$ cat config.mk
export PLATFORM = ihp-sg13g2
export DESIGN_NAME = bus_decoder_ctrl
export DESIGN_NICKNAME = d
export VERILOG_FILES = /design/src/rtl/bus_decoder_ctrl.sv
export SDC_FILE = /design/constraint.sdc
export NUM_CORES = 1
export LEC_CHECK = 0
export BUFFER_PORTS_ARGS = -buffer_cell sg13g2_buf_2
export CAP_MARGIN = 0
export CORE_ASPECT_RATIO = 1.1
export CORE_UTILIZATION = 52
export CTS_BUF_LIST = sg13g2_buf_8
export DETAILED_ROUTE_END_ITERATION = 10
export GPL_TIMING_DRIVEN = 0
export HOLD_SLACK_MARGIN = 0.03
export MAX_ROUTING_LAYER = Metal4
export PLACE_DENSITY = 0.9
export SYNTH_ARGS = -nofsm -noshare
export SYNTH_HDL_FRONTEND = slang
export SYNTH_SLANG_ARGS = --single-unit
$ cat constraint.sdc
create_clock -name clk_i -period 4.2 [get_ports clk_i]
set_clock_uncertainty 0.1 [all_clocks]
set_input_delay 0.42 -clock clk_i [delete_from_list [all_inputs] [get_ports clk_i]]
set_output_delay 0.42 -clock clk_i [all_outputs]
set_load 0.02 [all_outputs]
$ cat src/rtl/bus_decoder_ctrl.sv
// Registered address decoder: maps one master request onto N_SLAVES base/mask windows, waits for slave ready.
// Latency: 1 cycle to response on unmapped addresses, 2 + slave wait cycles on a hit (capped by TIMEOUT).
// Backpressure: one request in flight; req_i is only sampled in IDLE and ignored while busy_o is high.
module bus_decoder_ctrl #(
    parameter int N_SLAVES = 4,
    parameter int ADDR_W   = 32,
    parameter int DATA_W   = 32,
    parameter logic [N_SLAVES*ADDR_W-1:0] SLAVE_BASE =
        {32'h70000000, 32'h60000000, 32'h50000000, 32'h80000000},
    parameter logic [N_SLAVES*ADDR_W-1:0] SLAVE_MASK =
        {32'hFFFFF000, 32'hFFFFF000, 32'hFFFFF000, 32'hE0000000},
    parameter int TIMEOUT  = 15
) (
    input  logic                       clk_i,
    input  logic                       rst_ni,
    input  logic                       req_i,
    input  logic                       we_i,
    input  logic [ADDR_W-1:0]          addr_i,
    input  logic [DATA_W-1:0]          wdata_i,
    output logic [DATA_W-1:0]          rdata_o,
    output logic                       rvalid_o,
    output logic                       err_o,
    output logic                       busy_o,
    output logic [N_SLAVES-1:0]        en_o,
    output logic                       we_o,
    output logic [ADDR_W-1:0]          addr_o,
    output logic [DATA_W-1:0]          wdata_o,
    input  logic [N_SLAVES*DATA_W-1:0] slv_rdata_i,
    input  logic [N_SLAVES-1:0]        slv_ready_i
);

    localparam int SEL_W = (N_SLAVES > 1) ? $clog2(N_SLAVES) : 1;
    localparam int CNT_W = $clog2(TIMEOUT + 1);

    typedef enum logic [1:0] {IDLE, ACCESS, RESP} state_t;

    state_t             state_q, state_d;
    logic [CNT_W-1:0]   cnt_q, cnt_d;
    logic [SEL_W-1:0]   sel_q;
    logic               we_q;
    logic [ADDR_W-1:0]  addr_q;
    logic [DATA_W-1:0]  wdata_q;
    logic [DATA_W-1:0]  rdata_q;
    logic               err_q;

    logic               hit;
    logic [SEL_W-1:0]   hit_idx;
    logic               sel_ready;
    logic [DATA_W-1:0]  sel_rdata;
    logic               req_ld;
    logic               rsp_ld;
    logic               rsp_err;
    logic [DATA_W-1:0]  rsp_dat;

    // Descending scan so the lowest matching channel is the one left standing.
    always_comb begin
        hit     = 1'b0;
        hit_idx = '0;
        for (int i = N_SLAVES - 1; i >= 0; i--) begin
            if ((addr_i & SLAVE_MASK[i*ADDR_W +: ADDR_W]) == SLAVE_BASE[i*ADDR_W +: ADDR_W]) begin
                hit     = 1'b1;
                hit_idx = SEL_W'(i);
            end
        end
    end

    always_comb begin
        sel_ready = 1'b0;
        sel_rdata = '0;
        for (int i = 0; i < N_SLAVES; i++) begin
            if (sel_q == SEL_W'(i)) begin
                sel_ready = slv_ready_i[i];
                sel_rdata = slv_rdata_i[i*DATA_W +: DATA_W];
            end
        end
    end

    always_ff @(posedge clk_i or negedge rst_ni) begin
        if (!rst_ni) begin
            state_q <= IDLE;
        end else begin
            state_q <= state_d;
        end
    end

    always_comb begin
        state_d = state_q;
        cnt_d   = cnt_q;
        req_ld  = 1'b0;
        rsp_ld  = 1'b0;
        rsp_err = 1'b0;
        rsp_dat = '0;
        case (state_q)
            IDLE: begin
                if (req_i) begin
                    req_ld = 1'b1;
                    if (hit) begin
                        state_d = ACCESS;
                        cnt_d   = '0;
                    end else begin
                        state_d = RESP;
                        rsp_ld  = 1'b1;
                        rsp_err = 1'b1;
                    end
                end
            end
            ACCESS: begin
                // Ready is checked before the timeout so a last-cycle ready still completes cleanly.
                if (sel_ready) begin
                    state_d = RESP;
                    rsp_ld  = 1'b1;
                    rsp_dat = we_q ? '0 : sel_rdata;
                end else if (cnt_q == CNT_W'(TIMEOUT - 1)) begin
                    state_d = RESP;
                    rsp_ld  = 1'b1;
                    rsp_err = 1'b1;
                end else begin
                    cnt_d = cnt_q + 1'b1;
                end
            end
            RESP: begin
                state_d = IDLE;
            end
            default: begin
                state_d = IDLE;
            end
        endcase
    end

    always_ff @(posedge clk_i or negedge rst_ni) begin
        if (!rst_ni) begin
            cnt_q   <= '0;
            sel_q   <= '0;
            we_q    <= 1'b0;
            addr_q  <= '0;
            wdata_q <= '0;
            rdata_q <= '0;
            err_q   <= 1'b0;
        end else begin
            cnt_q <= cnt_d;
            if (req_ld) begin
                sel_q   <= hit_idx;
                we_q    <= we_i;
                addr_q  <= addr_i;
                wdata_q <= wdata_i;
            end
            if (rsp_ld) begin
                rdata_q <= rsp_dat;
                err_q   <= rsp_err;
            end
        end
    end

    // Enable decoded from registered state so an async reset drops it without a clock.
    always_comb begin
        en_o = '0;
        for (int i = 0; i < N_SLAVES; i++) begin
            en_o[i] = (state_q == ACCESS) && (sel_q == SEL_W'(i));
        end
    end

    assign rvalid_o = (state_q == RESP);
    assign busy_o   = (state_q != IDLE);
    assign rdata_o  = rdata_q;
    assign err_o    = err_q;
    assign we_o     = we_q;
    assign addr_o   = addr_q;
    assign wdata_o  = wdata_q;

endmodule

**Word-level counts from Yosys, hierarchy flattened**

Index checks and enable logic that the tools add are counted.
W data, S select, Z words.

- Register bits: 106
- Input port bits: 200
- Output and inout port bits: 104
- Logic and storage cells: 72

- Add/subtract/negate cells: 1
- Eq/ne operators: 15
- Muxes and demuxes: 38
- Reduce and logical (&&, ||, !) cells: 10

Operators with widths:

| operator | count |
|---|---|
| $mux W32 | 7 |
| $eq A20 B19 Y1 const B | 3 |
| $mux W2 | 8 |
| $mux W4 | 4 |
| $mux W1 | 15 |
| $ne A2 B2 Y1 const B | 4 |
| $pmux W4 S2 | 1 |
| $eq A2 B2 Y1 const B | 3 |
| $reduce_and A5 Y1 | 1 |
| $add A4 B1 Y4 const B | 1 |
| $eq A2 B1 Y1 const B | 2 |
| $eq A4 B4 Y1 const B | 1 |
| $logic_and A1 B1 Y1 | 4 |
| $logic_not A2 Y1 | 2 |
| $pmux W1 S2 | 2 |
| $pmux W2 S2 | 1 |
| $reduce_bool A2 Y1 | 2 |
| $eq A3 B3 Y1 const B | 1 |
| $ne A3 B3 Y1 const B | 1 |
| $reduce_and A2 Y1 | 1 |

**Depth between registers and ports, before layout**

Gate-level depths: netlist of run 1.

- Depth after elaboration: 8
- Depth in mapped cells: 8

**Worst setup path after synthesis of run 1**

No wires, ideal clock.

- Kind: input to register
- Start: input port addr_i[22]
- End: register rdata_q[10] (netlist: rdata_o[10])
- Setup time: 0.126 ns
- Data arrival time: 1.241 ns
- Data required time: 3.974 ns
- Slack: 2.733 ns
- Cell stages on the path: 7
- Path buffers: 2
- Cell sequence: or4_1 -> nor3_1 -> a21oi_1 -> a21o_1 -> buf_8 -> buf_16 -> o21ai_1

- Word-level cells in the longest chain between the ends: 8
- Elaborated cells on any way between the ends: 10
- Those cells by class: 3 x eq/ne; 7 x mux

RTL lines:

| element | line | source |
|---|---|---|
| start, declared | 18 | `input logic [ADDR_W-1:0] addr_i,` |
| $eq A20 B19 Y1 | 60 | `if ((addr_i & SLAVE_MASK[i*ADDR_W +: ADDR_W]) == SLAVE_BASE[i*ADDR_W +: ADDR_W]) begin` |
| $mux W1 (2 in a row) | 60 |  |
| $mux W1 * (2 in a row) | 60 |  |
| $mux W1 * | 97 | `if (hit) begin` |
| $mux W1 * | 95 | `if (req_i) begin` |
| $pmux W1 S2 * | 93 | `case (state_q)` |
| end signal, assigned | 148 | `rdata_q <= rsp_dat;` |
| end, declared | 43 | `logic [DATA_W-1:0] rdata_q;` |

Every way passes the cells marked *; elsewhere a longest branch is shown, timed or not.
A chain may end at the register's enable or synchronous reset.

**Worst setup path after layout of run 1**

- Start: register sel_q[0]
- End: output port en_o[1]

- Word-level cells in the longest chain between the ends: 2

RTL lines:

| element | line | source |
|---|---|---|
| start, declared | 39 | `logic [SEL_W-1:0] sel_q;` |
| start signal, assigned | 142 | `sel_q <= hit_idx;` |
| $eq A2 B1 Y1 | 158 | `en_o[i] = (state_q == ACCESS) && (sel_q == SEL_W'(i));` |
| $logic_and A1 B1 Y1 | 158 |  |
| end, declared | 24 | `output logic [N_SLAVES-1:0] en_o,` |

Every way passes these cells.

==> out/metrics.csv, run 1 <==
metric;value;unit
R2R cell count;10;
proportion of layout cells with a drive suffix above 1;44.0;%
FF-to-FF Start;sel_q[0];
Yosys top cell area share;55.1;%
Die H;176;µm
# DRC;0;
DRT Wirelength;26.1;mm
RSZ-0062 raised after global routing;no;
starting density of the core;54.2;%
largest net degree at the start of global routing;17;
setup bufs post-CTS;0;
CP Capture Point;en_o[1];
reg2reg setup slack;2.19;ns
crit-path leading delay family;buffers and inverters;
I/O Buffers;303;
Metal2 GRT Util;29.8;%
GR Layer Usage Metal4;0.423;%
most frequent cell after synthesis;dfrbpq_1;
number of stages on the worst setup path;7;
flops & latches, synth;106;
max-fanout violation count;1;
Vias per Instance;5.96;
final net count;967;
worst hold slack;0.193;ns
Mapped Cells;406;
Num CTS Buffers;17;
CP dominant cell by count;buf_1;
die area;28800;µm²
Worst R2R End;rdata_o[6];
Metal3 usage;19.3;%
IO Pins;304;
commonest cells in the netlist;dfrbpq_1 (106), mux2_1 (62), nand2_1 (44), o21ai_1 (44), inv_1 (42);
CP startpoint;sel_q[0];
CP max stage cell;buf_1;
CORE AREA;17400;µm²
post-cts sizing count;0;
gr busiest metal;Metal2;
initial antenna violation count;0;
top area cells in the synthesized netlist;dfrbpq_1 (55%), mux4_1 (13%), mux2_1 (12%), o21ai_1 (4.2%), nand2_1 (3.4%);
Root Buffer;buf_8;
DP Wirelength;22.0;mm
fmax;459;MHz
Antenna Cells;0;
max cap viols;0;
mapped cell area;9420;µm²
Clk pwr share;13.8;%
via count;4593;
Req. time, crit path;3.68;ns
Final Wtd Congestion;0.838;
die extent in x;163;µm
Worst Path Arrival;1.66;ns
Max-slew headroom;83.4;%
switch share;26.8;%
CP Capture Type;primary output;
CTS tree;built;
Sw Pwr;1.04;mW
initial DRC count;311;
vias in the first global route;4859;
1st-pass router iterations;4;
GRT overflow;0;
hold buffers post-CTS;0;
Crit path buffers/inverters;6;
CP Launch Type;register;
CTS Buffer Depth;2;
area grow syn2layout;36.8;%
status;finished, violations left;
pwr/cell area;302;nW/µm²
P_leak;398;nW
Antenna Nets Post-Route;0;
part of the power in registers;53.7;%
Final Cycle Share;51.8;%
Worst Path Class, Setup;reg -> out;
transition time at the pin with the least slew margin;0.415;ns
violated checks;fanout limit;
first-pass GRT wire length;38.1;mm
CTS H-Tree Depth;4;
post-synth top area cell;dfrbpq_1;
All-Layer GR Usage;16.7;%
synth warn;1;
prevailing post-synth register cell;dfrbpq_1;
cell row count;36;
final hold viol count;0;
Slew Limit Fails;0;
Cell Chain, Critical Path;buf_16 > buf_1 > buf_1 > buf_1 > inv_1 > nor3_1 > buf_2;
Post-Syn Nets;606;
Seq/Total Area, Yosys;55.1;%
Pint;2.85;mW
fin crit period;2.18;ns
Yosys cell types;29;
Post-Route Setup TNS;0;ns
tap cells;0;
Final setup viols;0;
Worst Path Max Fanout;8;
CTS Sinks;106;
HP Class;reg -> reg;
Power, Total;3.90;mW
Comb power frac;32.6;%
clock transition at the registers of the reported paths;0.03;ns
Largest stage delay, worst path;0.28;ns
worst vdd ir;3.54;mV
Post-DP Area;12500;µm²
Worst-Skew Late Latency;0.24;ns
Finished Cell Area;12900;µm²
syn avg cell area;23.2;µm²
Avg WL per Cell;33.9;µm
==> power groups by stage <==
stage / registers [mW] / logic, mW / clock network, mW
6_report: 2.09 / 1.27 / 0.536
5_1_grt: 2.12 / 1.36 / 0.578
4_1_cts: 2.09 / 1.28 / 0.545
3_5_place_dp: 2.09 / 1.26 / 0
3_3_place_gp: 2.08 / 1.21 / 0
2_1_floorplan: 2.30 / 0.491 / 0
==> layout by cell type (no fill, tap or decap), types with 2 or more instances in the layout <==
| cell | n |
|---|---|
| buf_2 | 310 |
| dfrbpq_1 | 106 |
| mux2_1 | 62 |
| buf_1 | 49 |
| inv_1 | 48 |
| nand2_1 | 44 |
| o21ai_1 | 44 |
| mux4_1 | 33 |
| buf_8 | 19 |
| nor2_1 | 11 |
| nor3_1 | 7 |
| nand3_1 | 6 |
| buf_4 | 4 |
| buf_16 | 4 |
| and2_1 | 4 |
| or4_1 | 4 |
| nor2b_1 | 3 |
| a21oi_1 | 2 |
==> metrics by stage <==
| stage | cells | setup slack, ns | util [%] |
|---|---|---|---|
| 4_1_cts | 771 | 1.98 | 74.2 |
| 2_1_floorplan | 406 | 2.73 | - |
| 5_1_grt | 771 | 1.85 | 74.2 |
| 3_3_place_gp | 709 | 2.21 | 70.0 |
| 3_5_place_dp | 748 | 2.19 | 71.7 |
| 6_report | 771 | 2.02 | 74.2 |
==> worst min path at each step <==
stage	cells past startpoint	slack, ns	to	from
floorplan	2	0.18	cnt_q[3]	cnt_q[3]
detailed placement	2	0.18	addr_o[31]	addr_o[31]
finish	2	0.19	rdata_o[4]	rdata_o[4]
global placement	2	0.18	addr_o[31]	addr_o[31]
CTS	2	0.19	addr_o[31]	addr_o[31]
global route	2	0.20	rdata_o[4]	rdata_o[4]
==> logic make-up (layout without fill, tap and decap cells) <==
family,count (synthesis),in the layout,synth area share [%]
flip-flops,106,106,55.1
multiplexers,95,95,25.3
AND/OR/NAND/NOR,88,88,7.98
buffers and inverters,69,434,6.92
AO/OA/AOI/OAI,48,48,4.68
==> flip-flops by register name, indices dropped and copies added, names as in the netlist <==
name	cells
we_o	1
wdata_o	32
addr_o	32
sel_q	2
cnt_q	4
rdata_o	32
err_o	1
state_q	2
==> cell type report <==
class                   instances  area (µm²)
fillers                       668        4490
inverters                      42         229
flip-flops and latches        106        5190
clock inverters                 6        32.7
multi-input cells             231        3570
plain buffers                  27         423
repair buffers                342        3030
clock buffers                  17         401
==> metal layers <==
layer	share of wire, %	wire, µm	up-vias
Metal1	-	-	2276
Metal2	51	13200	2186
Metal3	46	12100	131
Metal4	3.2	847	0
Metal5	0	0	-
==> worst register-to-register path: cells and delay by family, from the launching register on <==
family / cells / stage delay (ns)
flops: 1 / 0.22
mux: 1 / 0.39
simple gates: 2 / 0.24
buf+inv: 5 / 0.70
compound gates: 2 / 0.23
Power figures use the tool's default switching activity.
==> run 2: changes to the inputs <==
--- a/config.mk
+++ b/config.mk
@@ -8,13 +8,13 @@
 export BUFFER_PORTS_ARGS = -buffer_cell sg13g2_buf_2
 export CAP_MARGIN = 0
 export CORE_ASPECT_RATIO = 1.1
-export CORE_UTILIZATION = 52
+export CORE_UTILIZATION = 43
 export CTS_BUF_LIST = sg13g2_buf_8
 export DETAILED_ROUTE_END_ITERATION = 10
 export GPL_TIMING_DRIVEN = 0
 export HOLD_SLACK_MARGIN = 0.03
 export MAX_ROUTING_LAYER = Metal4
-export PLACE_DENSITY = 0.9
+export PLACE_DENSITY = 0.79
 export SYNTH_ARGS = -nofsm -noshare
 export SYNTH_HDL_FRONTEND = slang
 export SYNTH_SLANG_ARGS = --single-unit
==> constraint.sdc (replaced) <==
create_clock -name clk_i -period 1.9 [get_ports clk_i]
set_clock_uncertainty 0.1 [all_clocks]
set_input_delay 0.19 -clock clk_i [delete_from_list [all_inputs] [get_ports clk_i]]
set_output_delay 0.19 -clock clk_i [all_outputs]
set_load 0.02 [all_outputs]
==> run 2 against run 1 <==
Against the previous run: the flow still finishes with violations (fanout limit); utilization down 13 points; sequential power grew 120%; largest power group unchanged; die area rose by 16%; highest routed layer unchanged.
==> out/metrics.csv, run 2 (synthesis results as in run 1) <==
metric;value;unit
fmax;560;MHz
Post-DP Area;12500;µm²
proportion of layout cells with a drive suffix above 1;44.0;%
final net count;973;
Comb power frac;32.4;%
Placement Setup Slack;-0.0986;ns
CTS H-Tree Depth;4;
Worst Path Class, Setup;reg -> reg;
FF-to-FF Start;sel_q[0];
Worst Path Max Fanout;8;
Antenna Cells;0;
starting density of the core;44.3;%
Worst Path Arrival;1.78;ns
R2R cell count;10;
Sw Pwr;2.26;mW
CORE AREA;21300;µm²
Pint;6.31;mW
violated checks;fanout limit;
CP Launch Type;register;
1st-pass router iterations;4;
area grow syn2layout;37.9;%
die extent in x;176;µm
I/O Buffers;303;
RSZ-0062 raised after global routing;no;
Antenna Nets Post-Route;0;
max-fanout violation count;1;
Die H;190;µm
gr busiest metal;Metal2;
# DRC;0;
Clk pwr share;13.9;%
fillers;1056;
cell row count;40;
IO Pins;304;
Max-slew headroom;83.8;%
Avg WL per Cell;33.0;µm
most frequent cells in the layout;buf_2 (312), dfrbpq_1 (106), mux2_1 (62);
CP Capture Type;register;
most common cell after layout, fill and taps aside;buf_2;
Worst R2R End;rdata_o[17];
All-Layer GR Usage;14.1;%
Slew Limit Fails;0;
worst hold slack;0.0470;ns
Worst-Skew Late Latency;0.23;ns
Final Wtd Congestion;0.849;
via count;4473;
initial DRC count;223;
Util after Layout;61.1;%
DP Wirelength;21.9;mm
initial antenna violation count;0;
switch share;26.4;%
Metal2 GRT Util;25.5;%
transition time at the pin with the least slew margin;0.405;ns
status;finished, violations left;
Final setup viols;0;
die area;33500;µm²
HP Class;in -> reg;
Vias per Instance;5.76;
fin crit period;1.79;ns
first-pass GRT wire length;37.5;mm
CTS Buffer Depth;2;
clock transition at the registers of the reported paths;0.03;ns
tap cells;0;
pwr/cell area;660;nW/µm²
final hold viol count;0;
GRT overflow;0;
Finished Cell Area;13000;µm²
DRT Wirelength;25.6;mm
part of the power in registers;53.7;%
largest net degree at the start of global routing;17;
hold_sp;addr_i[2];
GR Layer Usage Metal4;0;%
Root Buffer;buf_8;
final worst setup slack;0.114;ns
hold path endpoint;addr_o[2];
reg2reg setup slack;0.11;ns
worst vdd ir;6.08;mV
Final Cycle Share;94.0;%
Num CTS Buffers;17;
Metal3 usage;16.1;%
max cap viols;0;
CTS tree;built;
CTS Sinks;106;
vias in the first global route;4891;
Req. time, crit path;1.90;ns
Worst Hold Depth;2;
P_leak;621;nW
-- run 2: cell types whose count changed in the layout (fill, tap and decap cells not counted) --
cell / delta
buf_4: +1
buf_2: +2
dlygate4sd3_1: +5
buf_1: -2
-- run 2: layer usage --
| layer | routed length (µm) | up-vias |
|---|---|---|
| Metal5 | 0 | - |
| Metal4 | 475 | 0 |
| Metal3 | 11600 | 101 |
| Metal2 | 13600 | 2097 |
| Metal1 | - | 2275 |
-- run 2: layout make-up --
class	instances	area [µm²]	share of cell area [%]
inverters	42	229	1.76
flip-flops and latches	106	5190	40.0
clock buffers	17	401	3.09
clock inverters	6	32.7	0.252
repair buffers	348	3130	24.1
multi-input cells	231	3570	27.5
plain buffers	27	423	3.26
-- run 2: worst max path at each step --
stage	slack [ns]	startpoint	depth (start not counted)	end
floorplan	0.57	sel_q[0]	8	rdata_o[10]
global placement	0.1	rst_ni	1	wdata_o[20]
detailed placement	-0.1	sel_q[0]	10	rdata_o[10]
CTS	0.02	sel_q[0]	10	rdata_o[5]
global route	0.02	sel_q[0]	10	rdata_o[18]
finish	0.11	sel_q[0]	10	rdata_o[17]
-- run 2: timing repair --
| action | 4_1_cts | 5_1_grt |
|---|---|---|
| setup buffers | 0 | 1 |
| setup endpoints to repair | 25 | 23 |
| pin swaps | 0 | 0 |
| endpoints found under the hold margin | 0 | 5 |
| hold buffers | 0 | 5 |
| gates resized for setup | 2 | 2 |
-- run 2: power by group through the flow --
stage          Sequential, mW  Combinational, mW  Clock, mW
2_1_floorplan            5.09               1.09          0
3_3_place_gp             4.61               2.68          0
3_5_place_dp             4.63               2.79          0
4_1_cts                  4.61               2.80       1.22
5_1_grt                  4.67               2.97       1.30
6_report                 4.60               2.78       1.19
-- run 2: through the flow --
stage / setup TNS (ns) / instances / power [mW]
floorplan: 0 / 406 / 6.17
global placement: 0 / 709 / 7.29
detailed placement: -1.79 / 748 / 7.42
CTS: 0 / 771 / 8.63
global route: 0 / 777 / 8.94
finish: 0 / 777 / 8.57
-- run 2: worst max-delay path: stages, from the launching register on --
cell and delay (ns):
dfrbpq_1 0.22, buf_16 0.10, buf_4 0.14, mux4_1 0.32, and2_1 0.12, or2_1 0.11
a21o_1 0.12, buf_8 0.10, buf_16 0.08, buf_1 0.14, o21ai_1 0.11
